`config.mk`:
```
export PLATFORM = asap7
export DESIGN_NAME = pc_rx_word_fifo_flat
export DESIGN_NICKNAME = d
export VERILOG_FILES = /design/src/rtl/pc_rx_pkg.sv /design/src/rtl/pc_rx_word_fifo_if.sv /design/src/rtl/pc_uart_rx_core.sv /design/src/rtl/pc_rx_word_fifo.sv /design/src/flat_wrapper.sv
export SDC_FILE = /design/constraint.sdc
export NUM_CORES = 1
export LEC_CHECK = 0
export BUFFER_PORTS_ARGS = -buffer_cell BUFx2_ASAP7_75t_R
export CORE_MARGIN = 1.5
export CORE_UTILIZATION = 65
export CORNER = TC
export CTS_CLUSTER_DIAMETER = 40
export DETAILED_ROUTE_END_ITERATION = 10
export PLACE_DENSITY_LB_ADDON = 0.12
export SLEW_MARGIN = 20
export SYNTH_ARGS = -nofsm -noshare
export SYNTH_HDL_FRONTEND = slang
export SYNTH_SLANG_ARGS = --single-unit
```
`constraint.sdc`:
```
# times in ps, capacitances in fF
create_clock -name i_clock -period 800 [get_ports i_clock]
set_input_delay 0 -clock i_clock [delete_from_list [all_inputs] [get_ports i_clock]]
set_output_delay 0 -clock i_clock [all_outputs]
set_load 5 [all_outputs]
```
`src/rtl/pc_rx_pkg.sv`:
```
// Shared types and helpers for the PC-side UART word receive path.
package pc_rx_pkg;

  typedef enum logic [2:0] {
    IDLE,
    START,
    DATA,
    STOP,
    WAIT_IDLE
  } rx_state_t;

  localparam int COUNT_WIDTH = 16;

  function automatic logic [COUNT_WIDTH-1:0] sat_inc(input logic [COUNT_WIDTH-1:0] value);
    return (value == '1) ? value : value + 1'b1;
  endfunction

endpackage

```
`src/rtl/pc_rx_word_fifo_if.sv`:
```
// Consumer-facing bundle of the word FIFO: pop/flush commands, head word, status and counters.
interface pc_rx_word_fifo_if #(
  parameter int BYTES_PER_WORD = 4,
  parameter int FIFO_DEPTH     = 16
);
  localparam int WORD_WIDTH  = 8 * BYTES_PER_WORD;
  localparam int LEVEL_WIDTH = $clog2(FIFO_DEPTH) + 1;

  logic                                i_flush;
  logic                                i_read_next_word_cmd;
  logic [WORD_WIDTH-1:0]               o_fifo_output_word;
  logic                                o_fifo_is_empty_sig;
  logic                                o_fifo_full_sig;
  logic [LEVEL_WIDTH-1:0]              o_fifo_level;
  logic                                o_word_recv_sig;
  logic                                o_timeout_sig;
  logic [pc_rx_pkg::COUNT_WIDTH-1:0]   o_overflow_count;
  logic [pc_rx_pkg::COUNT_WIDTH-1:0]   o_framing_error_count;

  modport slave (
    input  i_flush, i_read_next_word_cmd,
    output o_fifo_output_word, o_fifo_is_empty_sig, o_fifo_full_sig, o_fifo_level,
           o_word_recv_sig, o_timeout_sig, o_overflow_count, o_framing_error_count
  );

  modport master (
    output i_flush, i_read_next_word_cmd,
    input  o_fifo_output_word, o_fifo_is_empty_sig, o_fifo_full_sig, o_fifo_level,
           o_word_recv_sig, o_timeout_sig, o_overflow_count, o_framing_error_count
  );
endinterface

```
`src/rtl/pc_uart_rx_core.sv`:
```
// Synchronises the UART line and deserialises 8N1 frames into bytes.
// One byte_valid pulse per good frame, one framing_error pulse per low stop bit.
module pc_uart_rx_core
  import pc_rx_pkg::*;
#(
  parameter int CLKS_PER_BIT = 435
) (
  input  logic       clk,
  input  logic       rst_n,
  input  logic       rx_serial,
  output logic [7:0] rx_byte,
  output logic       byte_valid,
  output logic       framing_error
);
  localparam int               CNT_W     = $clog2(CLKS_PER_BIT + 1);
  localparam logic [CNT_W-1:0] BIT_LAST  = CNT_W'(CLKS_PER_BIT - 1);
  localparam logic [CNT_W-1:0] HALF_LAST = CNT_W'(CLKS_PER_BIT / 2 - 1);

  logic             rx_meta, rx_sync;
  rx_state_t        state, state_next;
  logic [CNT_W-1:0] clk_count;
  logic [2:0]       bit_idx;
  logic [7:0]       shift_reg;
  logic             bit_end, half_end, data_sample, stop_ok, stop_bad, count_clear;

  // NOTE: sequential state uses non-blocking (<=) so every flop sees pre-edge values.
  // Idle-high reset value keeps a reset from looking like a start bit.
  always_ff @(posedge clk or negedge rst_n) begin
    if (!rst_n) begin
      rx_meta <= 1'b1;
      rx_sync <= 1'b1;
    end else begin
      rx_meta <= rx_serial;
      rx_sync <= rx_meta;
    end
  end

  always_ff @(posedge clk or negedge rst_n) begin
    if (!rst_n) state <= IDLE;
    else        state <= state_next;
  end

  // NOTE: state_next gets a default before the case so no path infers a latch.
  always_comb begin
    state_next = state;
    case (state)
      IDLE:      if (!rx_sync) state_next = START;
      START:     if (half_end) state_next = rx_sync ? IDLE : DATA;
      DATA:      if (bit_end && bit_idx == 3'd7) state_next = STOP;
      STOP:      if (bit_end) state_next = rx_sync ? IDLE : WAIT_IDLE;
      WAIT_IDLE: if (rx_sync) state_next = IDLE;
      default:   state_next = IDLE;
    endcase
  end

  always_comb begin
    bit_end     = (clk_count == BIT_LAST);
    half_end    = (clk_count == HALF_LAST);
    data_sample = (state == DATA) && bit_end;
    stop_ok     = (state == STOP) && bit_end && rx_sync;
    stop_bad    = (state == STOP) && bit_end && !rx_sync;
    count_clear = (state == IDLE) || (state == WAIT_IDLE) || ((state == START) && half_end)
                  || data_sample || ((state == STOP) && bit_end);
  end

  always_ff @(posedge clk or negedge rst_n) begin
    if (!rst_n) begin
      clk_count     <= '0;
      bit_idx       <= '0;
      shift_reg     <= '0;
      byte_valid    <= 1'b0;
      framing_error <= 1'b0;
    end else begin
      byte_valid    <= stop_ok;
      framing_error <= stop_bad;
      clk_count     <= count_clear ? '0 : clk_count + 1'b1;
      if (state == IDLE) begin
        bit_idx <= '0;
      end else if (data_sample) begin
        bit_idx   <= bit_idx + 1'b1;
        shift_reg <= {rx_sync, shift_reg[7:1]};
      end
    end
  end

  assign rx_byte = shift_reg;

endmodule

```
`src/rtl/pc_rx_word_fifo.sv`:
```
// UART receive path: bytes are packed into words, which queue in a first-word-fall-through FIFO.
// Partial words are dropped on inter-byte timeout, framing error or flush.
module pc_rx_word_fifo
  import pc_rx_pkg::*;
#(
  parameter int CLKS_PER_BIT   = 435,
  parameter int BYTES_PER_WORD = 4,
  parameter int FIFO_DEPTH     = 16,
  parameter int TIMEOUT_BITS   = 20,
  parameter bit BIG_ENDIAN     = 1'b1
) (
  input logic              i_clock,
  input logic              i_reset_n,
  input logic              i_rx_serial,
  pc_rx_word_fifo_if.slave bus
);
  localparam int WORD_W    = 8 * BYTES_PER_WORD;
  localparam int PTR_W     = $clog2(FIFO_DEPTH);
  localparam int LVL_W     = PTR_W + 1;
  localparam int IDX_W     = (BYTES_PER_WORD > 1) ? $clog2(BYTES_PER_WORD) : 1;
  localparam int TMO_LIMIT = TIMEOUT_BITS * CLKS_PER_BIT;
  localparam int TMO_W     = $clog2(TMO_LIMIT + 1);
  localparam logic [IDX_W-1:0] LAST_IDX = IDX_W'(BYTES_PER_WORD - 1);
  localparam logic [TMO_W-1:0] TMO_LAST = TMO_W'(TMO_LIMIT - 1);
  localparam logic [LVL_W-1:0] FULL_LVL = LVL_W'(FIFO_DEPTH);

  logic [7:0]             rx_byte;
  logic                   byte_valid, framing_error;
  logic [IDX_W-1:0]       byte_idx;
  logic [TMO_W-1:0]       tmo_count;
  logic [WORD_W-1:0]      word_acc, word_next;
  logic                   word_recv, timeout_pulse;
  logic [WORD_W-1:0]      mem [FIFO_DEPTH];
  logic [PTR_W-1:0]       wr_ptr, rd_ptr;
  logic [LVL_W-1:0]       level;
  logic [COUNT_WIDTH-1:0] overflow_count, framing_count;
  logic                   flush, empty, full, do_push, do_pop, overflow_evt;

  pc_uart_rx_core #(.CLKS_PER_BIT(CLKS_PER_BIT)) u_rx_core (
    .clk           (i_clock),
    .rst_n         (i_reset_n),
    .rx_serial     (i_rx_serial),
    .rx_byte       (rx_byte),
    .byte_valid    (byte_valid),
    .framing_error (framing_error)
  );

  always_comb begin
    word_next = word_acc;
    for (int k = 0; k < BYTES_PER_WORD; k++) begin
      if (int'(byte_idx) == k)
        word_next[(BIG_ENDIAN ? 8 * (BYTES_PER_WORD - 1 - k) : 8 * k) +: 8] = rx_byte;
    end
  end

  // Timeout only runs while a word is partially assembled.
  always_ff @(posedge i_clock or negedge i_reset_n) begin
    if (!i_reset_n) begin
      byte_idx      <= '0;
      tmo_count     <= '0;
      word_acc      <= '0;
      word_recv     <= 1'b0;
      timeout_pulse <= 1'b0;
    end else begin
      word_recv     <= 1'b0;
      timeout_pulse <= 1'b0;
      if (flush) begin
        byte_idx  <= '0;
        tmo_count <= '0;
      end else if (byte_valid) begin
        word_acc  <= word_next;
        tmo_count <= '0;
        if (byte_idx == LAST_IDX) begin
          byte_idx  <= '0;
          word_recv <= 1'b1;
        end else begin
          byte_idx <= byte_idx + 1'b1;
        end
      end else if (framing_error) begin
        byte_idx  <= '0;
        tmo_count <= '0;
      end else if (byte_idx != '0) begin
        if (tmo_count == TMO_LAST) begin
          byte_idx      <= '0;
          tmo_count     <= '0;
          timeout_pulse <= 1'b1;
        end else begin
          tmo_count <= tmo_count + 1'b1;
        end
      end
    end
  end

  assign flush        = bus.i_flush;
  assign empty        = (level == '0);
  assign full         = (level == FULL_LVL);
  assign do_pop       = bus.i_read_next_word_cmd && !empty && !flush;
  assign do_push      = word_recv && !flush && (!full || do_pop);
  assign overflow_evt = word_recv && !flush && full && !do_pop;

  // NOTE: storage has no reset; level tracks validity and the head is masked while empty.
  always_ff @(posedge i_clock) begin
    if (do_push) mem[wr_ptr] <= word_acc;
  end

  always_ff @(posedge i_clock or negedge i_reset_n) begin
    if (!i_reset_n) begin
      wr_ptr         <= '0;
      rd_ptr         <= '0;
      level          <= '0;
      overflow_count <= '0;
      framing_count  <= '0;
    end else begin
      if (overflow_evt)  overflow_count <= sat_inc(overflow_count);
      if (framing_error) framing_count  <= sat_inc(framing_count);
      if (flush) begin
        wr_ptr <= '0;
        rd_ptr <= '0;
        level  <= '0;
      end else begin
        if (do_push) wr_ptr <= wr_ptr + 1'b1;
        if (do_pop)  rd_ptr <= rd_ptr + 1'b1;
        case ({do_push, do_pop})
          2'b10:   level <= level + 1'b1;
          2'b01:   level <= level - 1'b1;
          default: level <= level;
        endcase
      end
    end
  end

  assign bus.o_fifo_output_word    = empty ? '0 : mem[rd_ptr];
  assign bus.o_fifo_is_empty_sig   = empty;
  assign bus.o_fifo_full_sig       = full;
  assign bus.o_fifo_level          = level;
  assign bus.o_word_recv_sig       = word_recv;
  assign bus.o_timeout_sig         = timeout_pulse;
  assign bus.o_overflow_count      = overflow_count;
  assign bus.o_framing_error_count = framing_count;

endmodule

```
`src/flat_wrapper.sv`:
```
// flat-port wrapper written by rule: the top's interface ports become plain ports
module pc_rx_word_fifo_flat import pc_rx_pkg::*;
#(
  parameter int CLKS_PER_BIT   = 435,
  parameter int BYTES_PER_WORD = 4,
  parameter int FIFO_DEPTH     = 16,
  parameter int TIMEOUT_BITS   = 20,
  parameter bit BIG_ENDIAN     = 1'b1
)
  (i_clock, i_reset_n, i_rx_serial, bus_i_flush, bus_i_read_next_word_cmd, bus_o_fifo_output_word, bus_o_fifo_is_empty_sig, bus_o_fifo_full_sig, bus_o_fifo_level, bus_o_word_recv_sig, bus_o_timeout_sig, bus_o_overflow_count, bus_o_framing_error_count);
  pc_rx_word_fifo_if #(.BYTES_PER_WORD(BYTES_PER_WORD), .FIFO_DEPTH(FIFO_DEPTH)) bus_i ();
  input logic i_clock;
  input logic i_reset_n;
  input logic i_rx_serial;
  input wire logic [$bits(bus_i.i_flush)-1:0] bus_i_flush;
  input wire logic [$bits(bus_i.i_read_next_word_cmd)-1:0] bus_i_read_next_word_cmd;
  output wire logic [$bits(bus_i.o_fifo_output_word)-1:0] bus_o_fifo_output_word;
  output wire logic [$bits(bus_i.o_fifo_is_empty_sig)-1:0] bus_o_fifo_is_empty_sig;
  output wire logic [$bits(bus_i.o_fifo_full_sig)-1:0] bus_o_fifo_full_sig;
  output wire logic [$bits(bus_i.o_fifo_level)-1:0] bus_o_fifo_level;
  output wire logic [$bits(bus_i.o_word_recv_sig)-1:0] bus_o_word_recv_sig;
  output wire logic [$bits(bus_i.o_timeout_sig)-1:0] bus_o_timeout_sig;
  output wire logic [$bits(bus_i.o_overflow_count)-1:0] bus_o_overflow_count;
  output wire logic [$bits(bus_i.o_framing_error_count)-1:0] bus_o_framing_error_count;
  assign bus_i.i_flush = bus_i_flush;
  assign bus_i.i_read_next_word_cmd = bus_i_read_next_word_cmd;
  assign bus_o_fifo_output_word = bus_i.o_fifo_output_word;
  assign bus_o_fifo_is_empty_sig = bus_i.o_fifo_is_empty_sig;
  assign bus_o_fifo_full_sig = bus_i.o_fifo_full_sig;
  assign bus_o_fifo_level = bus_i.o_fifo_level;
  assign bus_o_word_recv_sig = bus_i.o_word_recv_sig;
  assign bus_o_timeout_sig = bus_i.o_timeout_sig;
  assign bus_o_overflow_count = bus_i.o_overflow_count;
  assign bus_o_framing_error_count = bus_i.o_framing_error_count;
  pc_rx_word_fifo #(.CLKS_PER_BIT(CLKS_PER_BIT), .BYTES_PER_WORD(BYTES_PER_WORD), .FIFO_DEPTH(FIFO_DEPTH), .TIMEOUT_BITS(TIMEOUT_BITS), .BIG_ENDIAN(BIG_ENDIAN)) u_core (.i_clock(i_clock), .i_reset_n(i_reset_n), .i_rx_serial(i_rx_serial), .bus(bus_i));
endmodule
```
Word-level counts from Yosys, hierarchy flattened

Memory sizes are Yosys's and may differ from the RTL's.
Cells that the tools add are included.

Multipliers: 0
Equality and inequality tests: 22
$lt $le $gt $ge: 0
Reductions and logical operators: 41
Muxes and demuxes: 39
Divide/modulo/power cells: 0
Bitwise operators: 4
Add/subtract/negate cells: 10
Shift operators: 0

Operator list:

| cell                                                                   | count |
|---|---|
| 14-bit two-way mux                                                     | 5 |
| 16-bit by 1-bit adder with 16-bit output (second input constant)       | 2 |
| 16-bit equality test (second input constant)                           | 2 |
| 32-bit two-way mux                                                     | 1 |
| 3-bit two-way mux                                                      | 8 |
| 4-bit two-way mux                                                      | 4 |
| 3-bit case mux with 5 select lines                                     | 1 |
| 14-bit by 1-bit adder with 14-bit output (second input constant)       | 1 |
| 14-bit equality test (second input constant)                           | 1 |
| 2-bit two-way mux                                                      | 7 |
| 1-bit logical AND                                                      | 12 |
| 3-bit AND reduction                                                    | 4 |
| 1-bit two-way mux                                                      | 10 |
| 2-bit != test (second input constant)                                  | 5 |
| 5-bit case mux with 2 select lines                                     | 1 |
| 9-bit by 1-bit adder with 9-bit output (second input constant)         | 1 |
| 9-bit by 8-bit equality test with 1-bit output (second input constant) | 1 |
| 9-bit equality test (second input constant)                            | 1 |
| 9-bit two-way mux                                                      | 1 |
| 4-bit by 1-bit adder with 4-bit output (second input constant)         | 2 |
| 2-bit equality test (second input constant)                            | 4 |
| 2-bit AND reduction                                                    | 4 |
| 2-bit nonzero test                                                     | 4 |
| 4-bit nonzero test                                                     | 2 |
| other kinds (18)                                                       | 32 |

Memory bits (writable): 512
Bits of input ports: 5
Memory bits (read-only): 0
Bits in registers: 122
Memories kept: 1
Bits in latches: 0

Memory list:

| memory     | depth | width | read ports | clocked after Yosys merged registers in | wr ports | RTL line              | text |
|---|---|---|---|---|---|---|---|
| u_core.mem | 16    | 32    | 1          | 0                                       | 1        | pc_rx_word_fifo.sv:33 | `logic [WORD_W-1:0] mem [FIFO_DEPTH];` |

Depth between registers and ports, before layout

Gate-level depths: netlist of the first run.

Word-level depth: 9
Depth in mapped cells: 13
Gate-level depth less buffers: 12

By module

Synthesis of the first run repeated with hierarchy kept, for this count alone.

Cell total of the unflattened synthesis: 3316
Area, all modules: 443.422 µm²

Modules (own cells, without submodules):

| module          | cells an instance | instances | area each (µm²) | sequential area each (µm²) |
|---|---|---|---|---|
| pc_rx_word_fifo | 3177              | 1         | 422.893         | 185.312 |
| pc_uart_rx_core | 139               | 1         | 20.529          | 10.235 |

Worst setup path before layout of the first run

OpenSTA, ideal clock, no wires.

Path kind: register to register
From: reg u_core.level[0], in the netlist u_core.bus.o_fifo_level[0]
To: reg u_core.level[3], in the netlist u_core.bus.o_fifo_level[3]
Arrival time: 426.0 ps
Stages on the path, launching flop included: 14
Slack: 365.3 ps
Cells stage by stage: DFFASRHQNx1 AND4x1 BUFx6f NAND2x2 INVx5 NOR3x2 NAND2x2 FAx1 FAx1 INVx1 OR5x1 AND3x1 AO21x1 AO32x1

Word-level cells in the longest chain between the ends: 9

Ends and longest elaborated chain:

| item                                                                                  | RTL line               | text |
|---|---|---|
| from (decl)                                                                           | pc_rx_word_fifo.sv:35  | `logic [LVL_W-1:0] level;` |
| from (signal assigned)                                                                | pc_rx_word_fifo.sv:124 | `2'b10: level <= level + 1'b1;` |
| from (signal assigned)                                                                | pc_rx_word_fifo.sv:125 | `2'b01: level <= level - 1'b1;` |
| from (signal assigned)                                                                | pc_rx_word_fifo.sv:126 | `default: level <= level;` |
| 5-bit logical NOT (*)                                                                 | pc_rx_word_fifo.sv:95  | `assign empty = (level == '0);` |
| net bus_o_fifo_is_empty_sig                                                           | flat_wrapper.sv:18     | `output wire logic [$bits(bus_i.o_fifo_is_empty_sig)-1:0] bus_o_fifo_is_empty_sig;` |
| 1-bit logical NOT (*)                                                                 | pc_rx_word_fifo.sv:97  | `assign do_pop = bus.i_read_next_word_cmd && !empty && !flush;` |
| 1-bit logical AND (*) (2 in a row)                                                    | pc_rx_word_fifo.sv:97  |  |
| 1-bit logical OR                                                                      | pc_rx_word_fifo.sv:98  | `assign do_push = word_recv && !flush && (!full \|\| do_pop);` |
| 1-bit logical AND                                                                     | pc_rx_word_fifo.sv:98  |  |
| 2-bit by 1-bit equality test with 1-bit output or 2-bit equality test (tied branches) | pc_rx_word_fifo.sv:123 | `case ({do_push, do_pop})` |
| 5-bit case mux with 2 select lines                                                    | pc_rx_word_fifo.sv:123 |  |
| 5-bit two-way mux                                                                     | pc_rx_word_fifo.sv:116 | `if (flush) begin` |

Mark *: on every way through the listed nets, which the timed path passes. The rest lies on a longest branch.
A chain may end at the register's enable or synchronous reset.

Final worst setup path of the first run

From: reg u_core.rd_ptr[2]
To: out bus_o_fifo_output_word[4]

Word-level cells in the longest chain between the ends: 2

Ends and longest elaborated chain:

| item                    | RTL line               | text |
|---|---|---|
| from (decl)             | pc_rx_word_fifo.sv:34  | `logic [PTR_W-1:0] wr_ptr, rd_ptr;` |
| from (signal assigned)  | pc_rx_word_fifo.sv:122 | `if (do_pop) rd_ptr <= rd_ptr + 1'b1;` |
| memory read 16 x 32 bit | -                      |  |
| 32-bit two-way mux      | pc_rx_word_fifo.sv:132 | `assign bus.o_fifo_output_word = empty ? '0 : mem[rd_ptr];` |
| to (decl)               | flat_wrapper.sv:17     | `output wire logic [$bits(bus_i.o_fifo_output_word)-1:0] bus_o_fifo_output_word;` |

No other way between the ends.

==> results.md, run 1 <==
- M3 WL post-DR: 4.96 mm
- P_leak: 0.463 µW
- Clk_skew: 10.4 ps
- Worst Setup EP: bus_o_fifo_output_word[4]
- Clock network latency to the later pin of the worst-skew pair: 94 ps
- Root buffer cell: BUFx8
- Iteration-0 DRC Markers: 866
- Layout cell share with drive strength beyond 1: 32.8%
- Reg-to-Reg Start: u_core.bus.o_fifo_level[0]
- Final Max Tran Viols: 0
- DR vias/cell: 8.15
- Tmin final: 602 ps
- Share of the synthesized area in the top cell type: 33.5%
- I/O Buffers: 77
- Ys async rst share: 19.2%
- Placer Congestion: 0.566
- Hold Path Class: in -> async
- Register-to-Register Path Depth: 12
- CP arrival: 602 ps
- Sequential area share after synthesis: 43.9%
- GRT overflow: 0
- CP endpoint kind: output port
- DRC violations left: 0
- Largest net degree at the start of global routing: 137
- Unrepaired setup endpoints after global routing: no
- Top-count cell post-synth: NAND2x1
- Crit-path cells: INVx3, BUFx6f, OA211x2, OR3x1, AND3x1, OA21x2, BUFx2
- Pre-Repair DR Iteration Count: 4
- Mean Syn Cell Area: 0.132 µm²
- Worst-path fanout max: 65
- R2R setup slack: 230 ps
- Synth area leader: DFFHQNx1
- Number of global-route vias before repair: 27200
- Mapped Cells: 3383
- Startpoint Class: flip-flop
- DP HPWL: 5.62 mm
- Max-slew headroom: 20.9%
- Post-CTS Hold Buffers: 19
- Period utilisation layout: 75.2%
- Gr busiest metal: M2
- Ant diodes: 0
- Finish-stage setup viols: 0
- Buffer levels on the longest clock path: 3
- Synth top area cells: DFFHQNx1, NAND2x1, DFFASRHQNx1
- CP Class: reg -> out
- M2 Routed Length: 3.34 mm
- M4 Wirelength: 1.17 mm
- Crit path launch: u_core.rd_ptr[2]
- Die width: 29.2 µm
- Clock transition at path regs: 21 ps
- Initial Util: 65.7%
- CTS Buf Count: 35
- R2r endpoint: u_core.bus.o_fifo_level[3]
- Core footprint: 677 µm²
- Worst EP required: 800 ps
- Status: finished, final reports clean
- Pwr Total: 2170 µW
- Yosys warns: 1
- Die ar.: 851 µm²
- Post-CTS setup buffer count: 0
- FMAX: 1.66 GHz
- Ports: 78
- Setup TNS: 0 ps
- Fill count: 3459
- CTS tree: done
- H-tree Lvls: 2
- Final net count: 3414
- Post-synth top cells: NAND2x1, DFFHQNx1, INVx1
- Netlist cell types: 42
- Critical path's slowest cell: DFFASRHQNx1
- Grt M2 use: 31.2%
- Vias: 29900
- Worst-Margin Slew: 253 ps
- GR Layer Usage M3: 28.7%
- Max Cap Viol: 0
- Clock sink total: 634
- Worst Hold Slack: 6.01 ps
- Max stage delay on crit path: 127 ps
- Seq cells post-synth: 634
- Rows: 96
- WL final: 9.63 mm
- Drt wl/cell: 2.62 µm
- Die Ht: 29.2 µm
- Final hold vios: 0
- GR Util M4: 2.59%
- Synthesis-to-finish area growth: 4.08%
- VDD IR max: 3.62 mV
- Gr usage total: 13.3%
- Prevailing post-synth register cell: DFFHQNx1
- Antenna-violating nets left: 0
- PD cells: 4690 nW/µm²
- First-pass GRT wire length: 14.7 mm
- Post-synthesis cell area: 445 µm²
-- kinds of logic (layout without fill, tap and decap cells) --
| logic type | count (synthesis) | count (layout) | share of synthesized area (%) |
|---|---|---|---|
| AND/OR/NAND/NOR | 1215 | 1215 | 24.3 |
| AO/OA/AOI/OAI | 899 | 899 | 22.6 |
| flip-flops | 634 | 634 | 43.9 |
| buffers and inverters | 604 | 533 | 8.04 |
| XOR/XNOR | 28 | 28 | 1.03 |
| adder cells (fa/ha/maj) | 2 | 2 | 0.0917 |
| other | 1 | 122 | 0.00982 |
-- report_power, final --
group	internal (µW)	switching [µW]	leakage [µW]
registers	890	10.7	0.131
clock network	364	333	0.0225
logic	238	338	0.310
-- worst min-delay path by stage --
| stage | startpoint | end | depth (start not counted) |
|---|---|---|---|
| 2_1_floorplan | i_reset_n | u_core.u_rx_core.rx_meta | 0 |
| 3_3_place_gp | i_rx_serial | u_core.u_rx_core.rx_meta | 1 |
| 3_5_place_dp | i_rx_serial | u_core.u_rx_core.rx_meta | 1 |
| 4_1_cts | i_reset_n | u_core.bus.o_framing_error_count[9] | 6 |
| 5_1_grt | bus_i_read_next_word_cmd | u_core.bus.o_fifo_level[4] | 6 |
| 6_report | i_reset_n | u_core.bus.o_framing_error_count[1] | 6 |
-- metal layers --
metal	up-vias	part of all wire, %
M1	11100	-
M2	16800	35
M3	1933	52
M4	163	12
M5	6	1.6
M6	2	0.021
M7	-	0.021
-- metrics by stage --
| step | util, % | instance area, µm² | cells | worst slack (ps) |
|---|---|---|---|---|
| 2_1_floorplan | - | 451 | 3504 | 365 |
| 3_3_place_gp | 65.9 | 446 | 3590 | 248 |
| 3_5_place_dp | 65.9 | 446 | 3590 | 237 |
| 4_1_cts | 68.3 | 462 | 3672 | 215 |
| 5_1_grt | 68.4 | 463 | 3674 | 184 |
| 6_report | 68.4 | 463 | 3674 | 198 |
-- layout make-up --
| type | count | area, µm² | area share [%] |
|---|---|---|---|
| clock buffer | 50 | 13.5 | 2.92 |
| clock inverter | 13 | 1.18 | 0.255 |
| inverter | 327 | 14.4 | 3.12 |
| multi-input combinational | 2144 | 214 | 46.1 |
| sequential | 634 | 196 | 42.2 |
| tap | 241 | 7.03 | 1.52 |
| tie | 122 | 5.34 | 1.15 |
| timing repair buffer | 143 | 12.5 | 2.69 |
-- cells in the final DEF, fill, tap and decap left out, types with 7 or more instances in the layout --
cell	synthesis	layout
NAND2x1	541	541
DFFHQNx1	512	512
INVx1	325	323
AND2x2	311	311
AOI21x1	299	299
OA21x2	295	295
OA211x2	262	262
OR3x1	154	154
DFFASRHQNx1	122	122
TIEHIx1	1	122
AND3x1	104	104
BUFx2	217	97
BUFx3	54	38
BUFx16f	0	32
OR4x1	24	24
OAI21x1	19	19
AND4x1	16	16
OR5x1	16	16
OR2x2	16	16
XNOR2x2	16	16
NOR2x1	16	16
AO21x1	14	14
BUFx8	0	9
XNOR2x1	8	8
BUFx10	0	7
BUFx6f	5	7
-- worst max-delay path: cells and delay by family, from the launching register on --
family                 cells  cell delay (ps)
AO/OA/AOI/OAI              2               89
flip-flops                 1              127
AND/OR/NAND/NOR            2               51
buffers and inverters      3              192
-- state kept, by name, indices dropped and copies added, names as in the netlist, 2 cells and up --
signal and flops:
u_core.mem 512, u_core.word_acc 32, u_core.bus.o_framing_error_count 16, u_core.bus.o_overflow_count 16, u_core.tmo_count 14, u_core.u_rx_core.clk_count 9
u_core.u_rx_core.rx_byte 8, u_core.bus.o_fifo_level 5, u_core.rd_ptr 4, u_core.wr_ptr 4, u_core.u_rx_core.bit_idx 3, u_core.u_rx_core.state 3
u_core.byte_idx 2
(Power assumes the default switching activity.)
==> inputs of run 2 (changes only) <==
--- a/config.mk
+++ b/config.mk
@@ -5,9 +5,10 @@
 export SDC_FILE = /design/constraint.sdc
 export NUM_CORES = 1
 export LEC_CHECK = 0
+export ABC_AREA = 1
 export BUFFER_PORTS_ARGS = -buffer_cell BUFx2_ASAP7_75t_R
 export CORE_MARGIN = 1.5
-export CORE_UTILIZATION = 65
+export CORE_UTILIZATION = 62
 export CORNER = TC
 export CTS_CLUSTER_DIAMETER = 40
 export DETAILED_ROUTE_END_ITERATION = 10
==> constraint.sdc (replaced) <==
# times in ps, capacitances in fF
create_clock -name i_clock -period 590 [get_ports i_clock]
set_input_delay 0 -clock i_clock [delete_from_list [all_inputs] [get_ports i_clock]]
set_output_delay 0 -clock i_clock [all_outputs]
set_load 5 [all_outputs]
==> run 2 against run 1 <==
Net effect: the run now ends with max-slew violations unresolved; clock-buffer cell count is 2 higher; non-clock buffer count shrank 4; sequential power is 37% higher; synthesized cell count fell by 9.5%; core utilization fell by 3.5 points; largest power group unchanged.
==> results.md, run 2 <==
- Status: finished with violations
- Failing checks: max-slew violations
- DP HPWL: 4.87 mm
- Number of global-route vias before repair: 25400
- DR vias/cell: 8.27
- Clock transition at path regs: 16 ps
- DRC violations left: 0
- Yosys warns: 1
- Dpl cells: 3275
- Clock sink total: 634
- Tmin final: 484 ps
- Crit path launch: u_core.rd_ptr[0]
- H-tree Lvls: 2
- CP Class: reg -> out
- Startpoint Class: flip-flop
- Delay-heaviest family, CP: buffers and inverters
- Synth area leader: DFFHQNx1
- Sequential area share after synthesis: 46.5%
- Fill count: 3423
- Clock share of power: 30.6%
- Adder-Cell Fraction of Synth Area: 0.0970%
- Top-count cell post-synth: AO21x1
- I/O Buffers: 77
- GRT overflow: 0
- Final net count: 3102
- Worst-path fanout max: 131
- M3 WL post-DR: 4.25 mm
- CTS Buf Count: 35
- Synth top area cells: DFFHQNx1, AO21x1, DFFASRHQNx1
- Gr usage total: 12.1%
- P_leak: 0.379 µW
- Prevailing post-synth register cell: DFFHQNx1
- Final Max Tran Viols: 10
- Largest family of logic cells by synthesized area: compound AO/OA/AOI/OAI gates
- PD cells: 7000 nW/µm²
- M2 Routed Length: 3.29 mm
- Switching share of total power: 32.5%
- Critical path's slowest cell: DFFASRHQNx1
- Unrepaired setup endpoints after global routing: no
- Final hold vios: 0
- M4 Wirelength: 908 µm
- Most common cell after layout, fill and taps aside: AO21x1
- Synthesis-to-finish area growth: 3.96%
- Fin area: 438 µm²
- Rows: 96
- Mapped Cells: 3061
- Finish-stage setup viols: 0
- Seq cells post-synth: 634
- Netlist cell types: 38
- CP arrival: 484 ps
- Pwr Total: 3060 µW
- Hold Path Class: in -> reg
- Post-CTS Hold Buffers: 24
- Ant diodes: 0
- Area occupied by multi-input gates: 197 µm²
- FF/Latch Area: 196 µm²
- Die ar.: 844 µm²
- Max FFs per register: 512
- Post-synth top cells: AO21x1, DFFHQNx1, NAND2x1
- Compound-Gate Fraction of Synth Area: 26.3%
- XOR/XNOR Fraction of Synth Area: 1.03%
- Vias: 27800
- Worst-Margin Slew: 329 ps
- Initial Util: 62.4%
- CTS tree: done
- WHS Path Cells: 7
- FMAX: 2.07 GHz
- R2R setup slack: 145 ps
- Max Cap Viol: 0
- Layout cell share with drive strength beyond 1: 22.8%
- Crit-path cells: BUFx6f, OR3x1, OA211x2, AO221x1, AOI21x1, BUFx2
- Antenna-violating nets left: 0
- Setup TNS: 0 ps
- First-pass GRT wire length: 13.4 mm
- Pre-Repair DR Iteration Count: 5
- Ys async rst share: 19.2%
- Clk_skew: 8.81 ps
- Reg power frac: 40.2%
- HP Start: i_rx_serial
- Clock network latency to the later pin of the worst-skew pair: 94 ps
- Int Pwr: 2070 µW
- Comb power frac: 29.2%
- Post-route insts no fill: 3361
- Buf+Inv Stages, Crit Path: 2
- Max stage delay on crit path: 86 ps
- Drt wl/cell: 2.55 µm
- Max-slew headroom: -2.74%
- Worst EP required: 590 ps
- Reg with most FFs: u_core.mem
- Period utilisation layout: 82.0%
- Reg-to-Reg Start: u_core.bus.o_fifo_level[1]
- Most frequent cells in the layout: AO21x1, DFFHQNx1, NAND2x1
- Die width: 29.1 µm
- Root buffer cell: BUFx8
- Iteration-0 DRC Markers: 753
- Ports: 78
- DP Area: 421 µm²
- VDD IR max: 3.62 mV
- R2r endpoint: u_core.mem[8][15]
- Worst Hold Slack: 10.5 ps
- WL final: 8.56 mm
- Post-synthesis cell area: 421 µm²
- Mean Syn Cell Area: 0.138 µm²
- Largest net degree at the start of global routing: 132
- Share of the synthesized area in the top cell type: 35.5%
- Core footprint: 675 µm²
- Worst Hold End: u_core.u_rx_core.rx_meta
- Register-to-Register Path Depth: 9
- Top flop regs: u_core.mem (512), u_core.word_acc (32)
- Simple-gate share of the synthesized area: 19.4%
- Buffer levels on the longest clock path: 3
- CP endpoint kind: output port
- Placer Congestion: 0.553
- Post-CTS setup buffer count: 0
- Net Sw Power: 994 µW
- Die Ht: 29.1 µm
==> run 2: cell count changes in the layout (fill, tap and decap cells not counted), sizes merged, moves of 134 or more <==
| cell | change |
|---|---|
| AND2 | -289 |
| AO21 | +518 |
| AOI21 | -251 |
| INV | -200 |
| NAND2 | -191 |
| NOR2 | +295 |
| OA211 | -134 |
==> run 2: layer usage <==
metal	global-route usage, %	up-vias	part of all wire, %
M7	0	-	0
M1	-	10400	-
M3	25.1	1696	50
M2	30.2	15600	38
M4	2.03	127	11
M5	1.27	0	1.3
M6	0	0	0
==> run 2: cell families after synthesis <==
logic type	count (synthesis)
AO/OA/AOI/OAI	1104
XOR/XNOR	27
adder cells (fa/ha/maj)	2
buffers and inverters	394
flip-flops	634
other	1
AND/OR/NAND/NOR	899
==> run 2: cell type report <==
| class | count | share of cell area (%) |
|---|---|---|
| clock buffer | 52 | 3.12 |
| clock inverter | 10 | 0.247 |
| inverter | 131 | 1.36 |
| multi-input combinational | 2032 | 45.0 |
| sequential | 634 | 44.7 |
| tap | 241 | 1.61 |
| tie | 122 | 1.22 |
| timing repair buffer | 139 | 2.72 |
==> run 2: power groups by stage <==
stage,logic (µW),clock network (µW),registers [µW]
floorplan,741,0,1260
global placement,884,0,1270
detailed placement,887,0,1270
CTS,892,942,1230
global route,930,977,1230
finish,893,937,1230
==> run 2: worst max path at each step <==
stage / to / slack (ps) / cells after the start
floorplan: u_core.bus.o_fifo_level[3] / 215 / 10
global placement: u_core.mem[10][19] / 167 / 9
detailed placement: u_core.mem[11][16] / 153 / 9
CTS: bus_o_fifo_output_word[22] / 128 / 6
global route: bus_o_fifo_output_word[22] / 103 / 6
finish: bus_o_fifo_output_word[22] / 106 / 6
==> run 2: worst register-to-register path, stage by stage (launching register included) <==
cell and delay (ps):
DFFASRHQNx1 78, AND4x2 55, NAND3x1 19, NAND2x2 33, NOR2x2 31, NAND2x2 33
NOR2x2 64, BUFx6f 58, NOR2x1 39, AO21x1 19
==> run 2: through the flow <==
stage,util [%],setup slack [ps]
global placement,62.4,167
finish,64.9,106
global route,64.9,103
detailed placement,62.4,153
floorplan,-,215
CTS,64.9,128
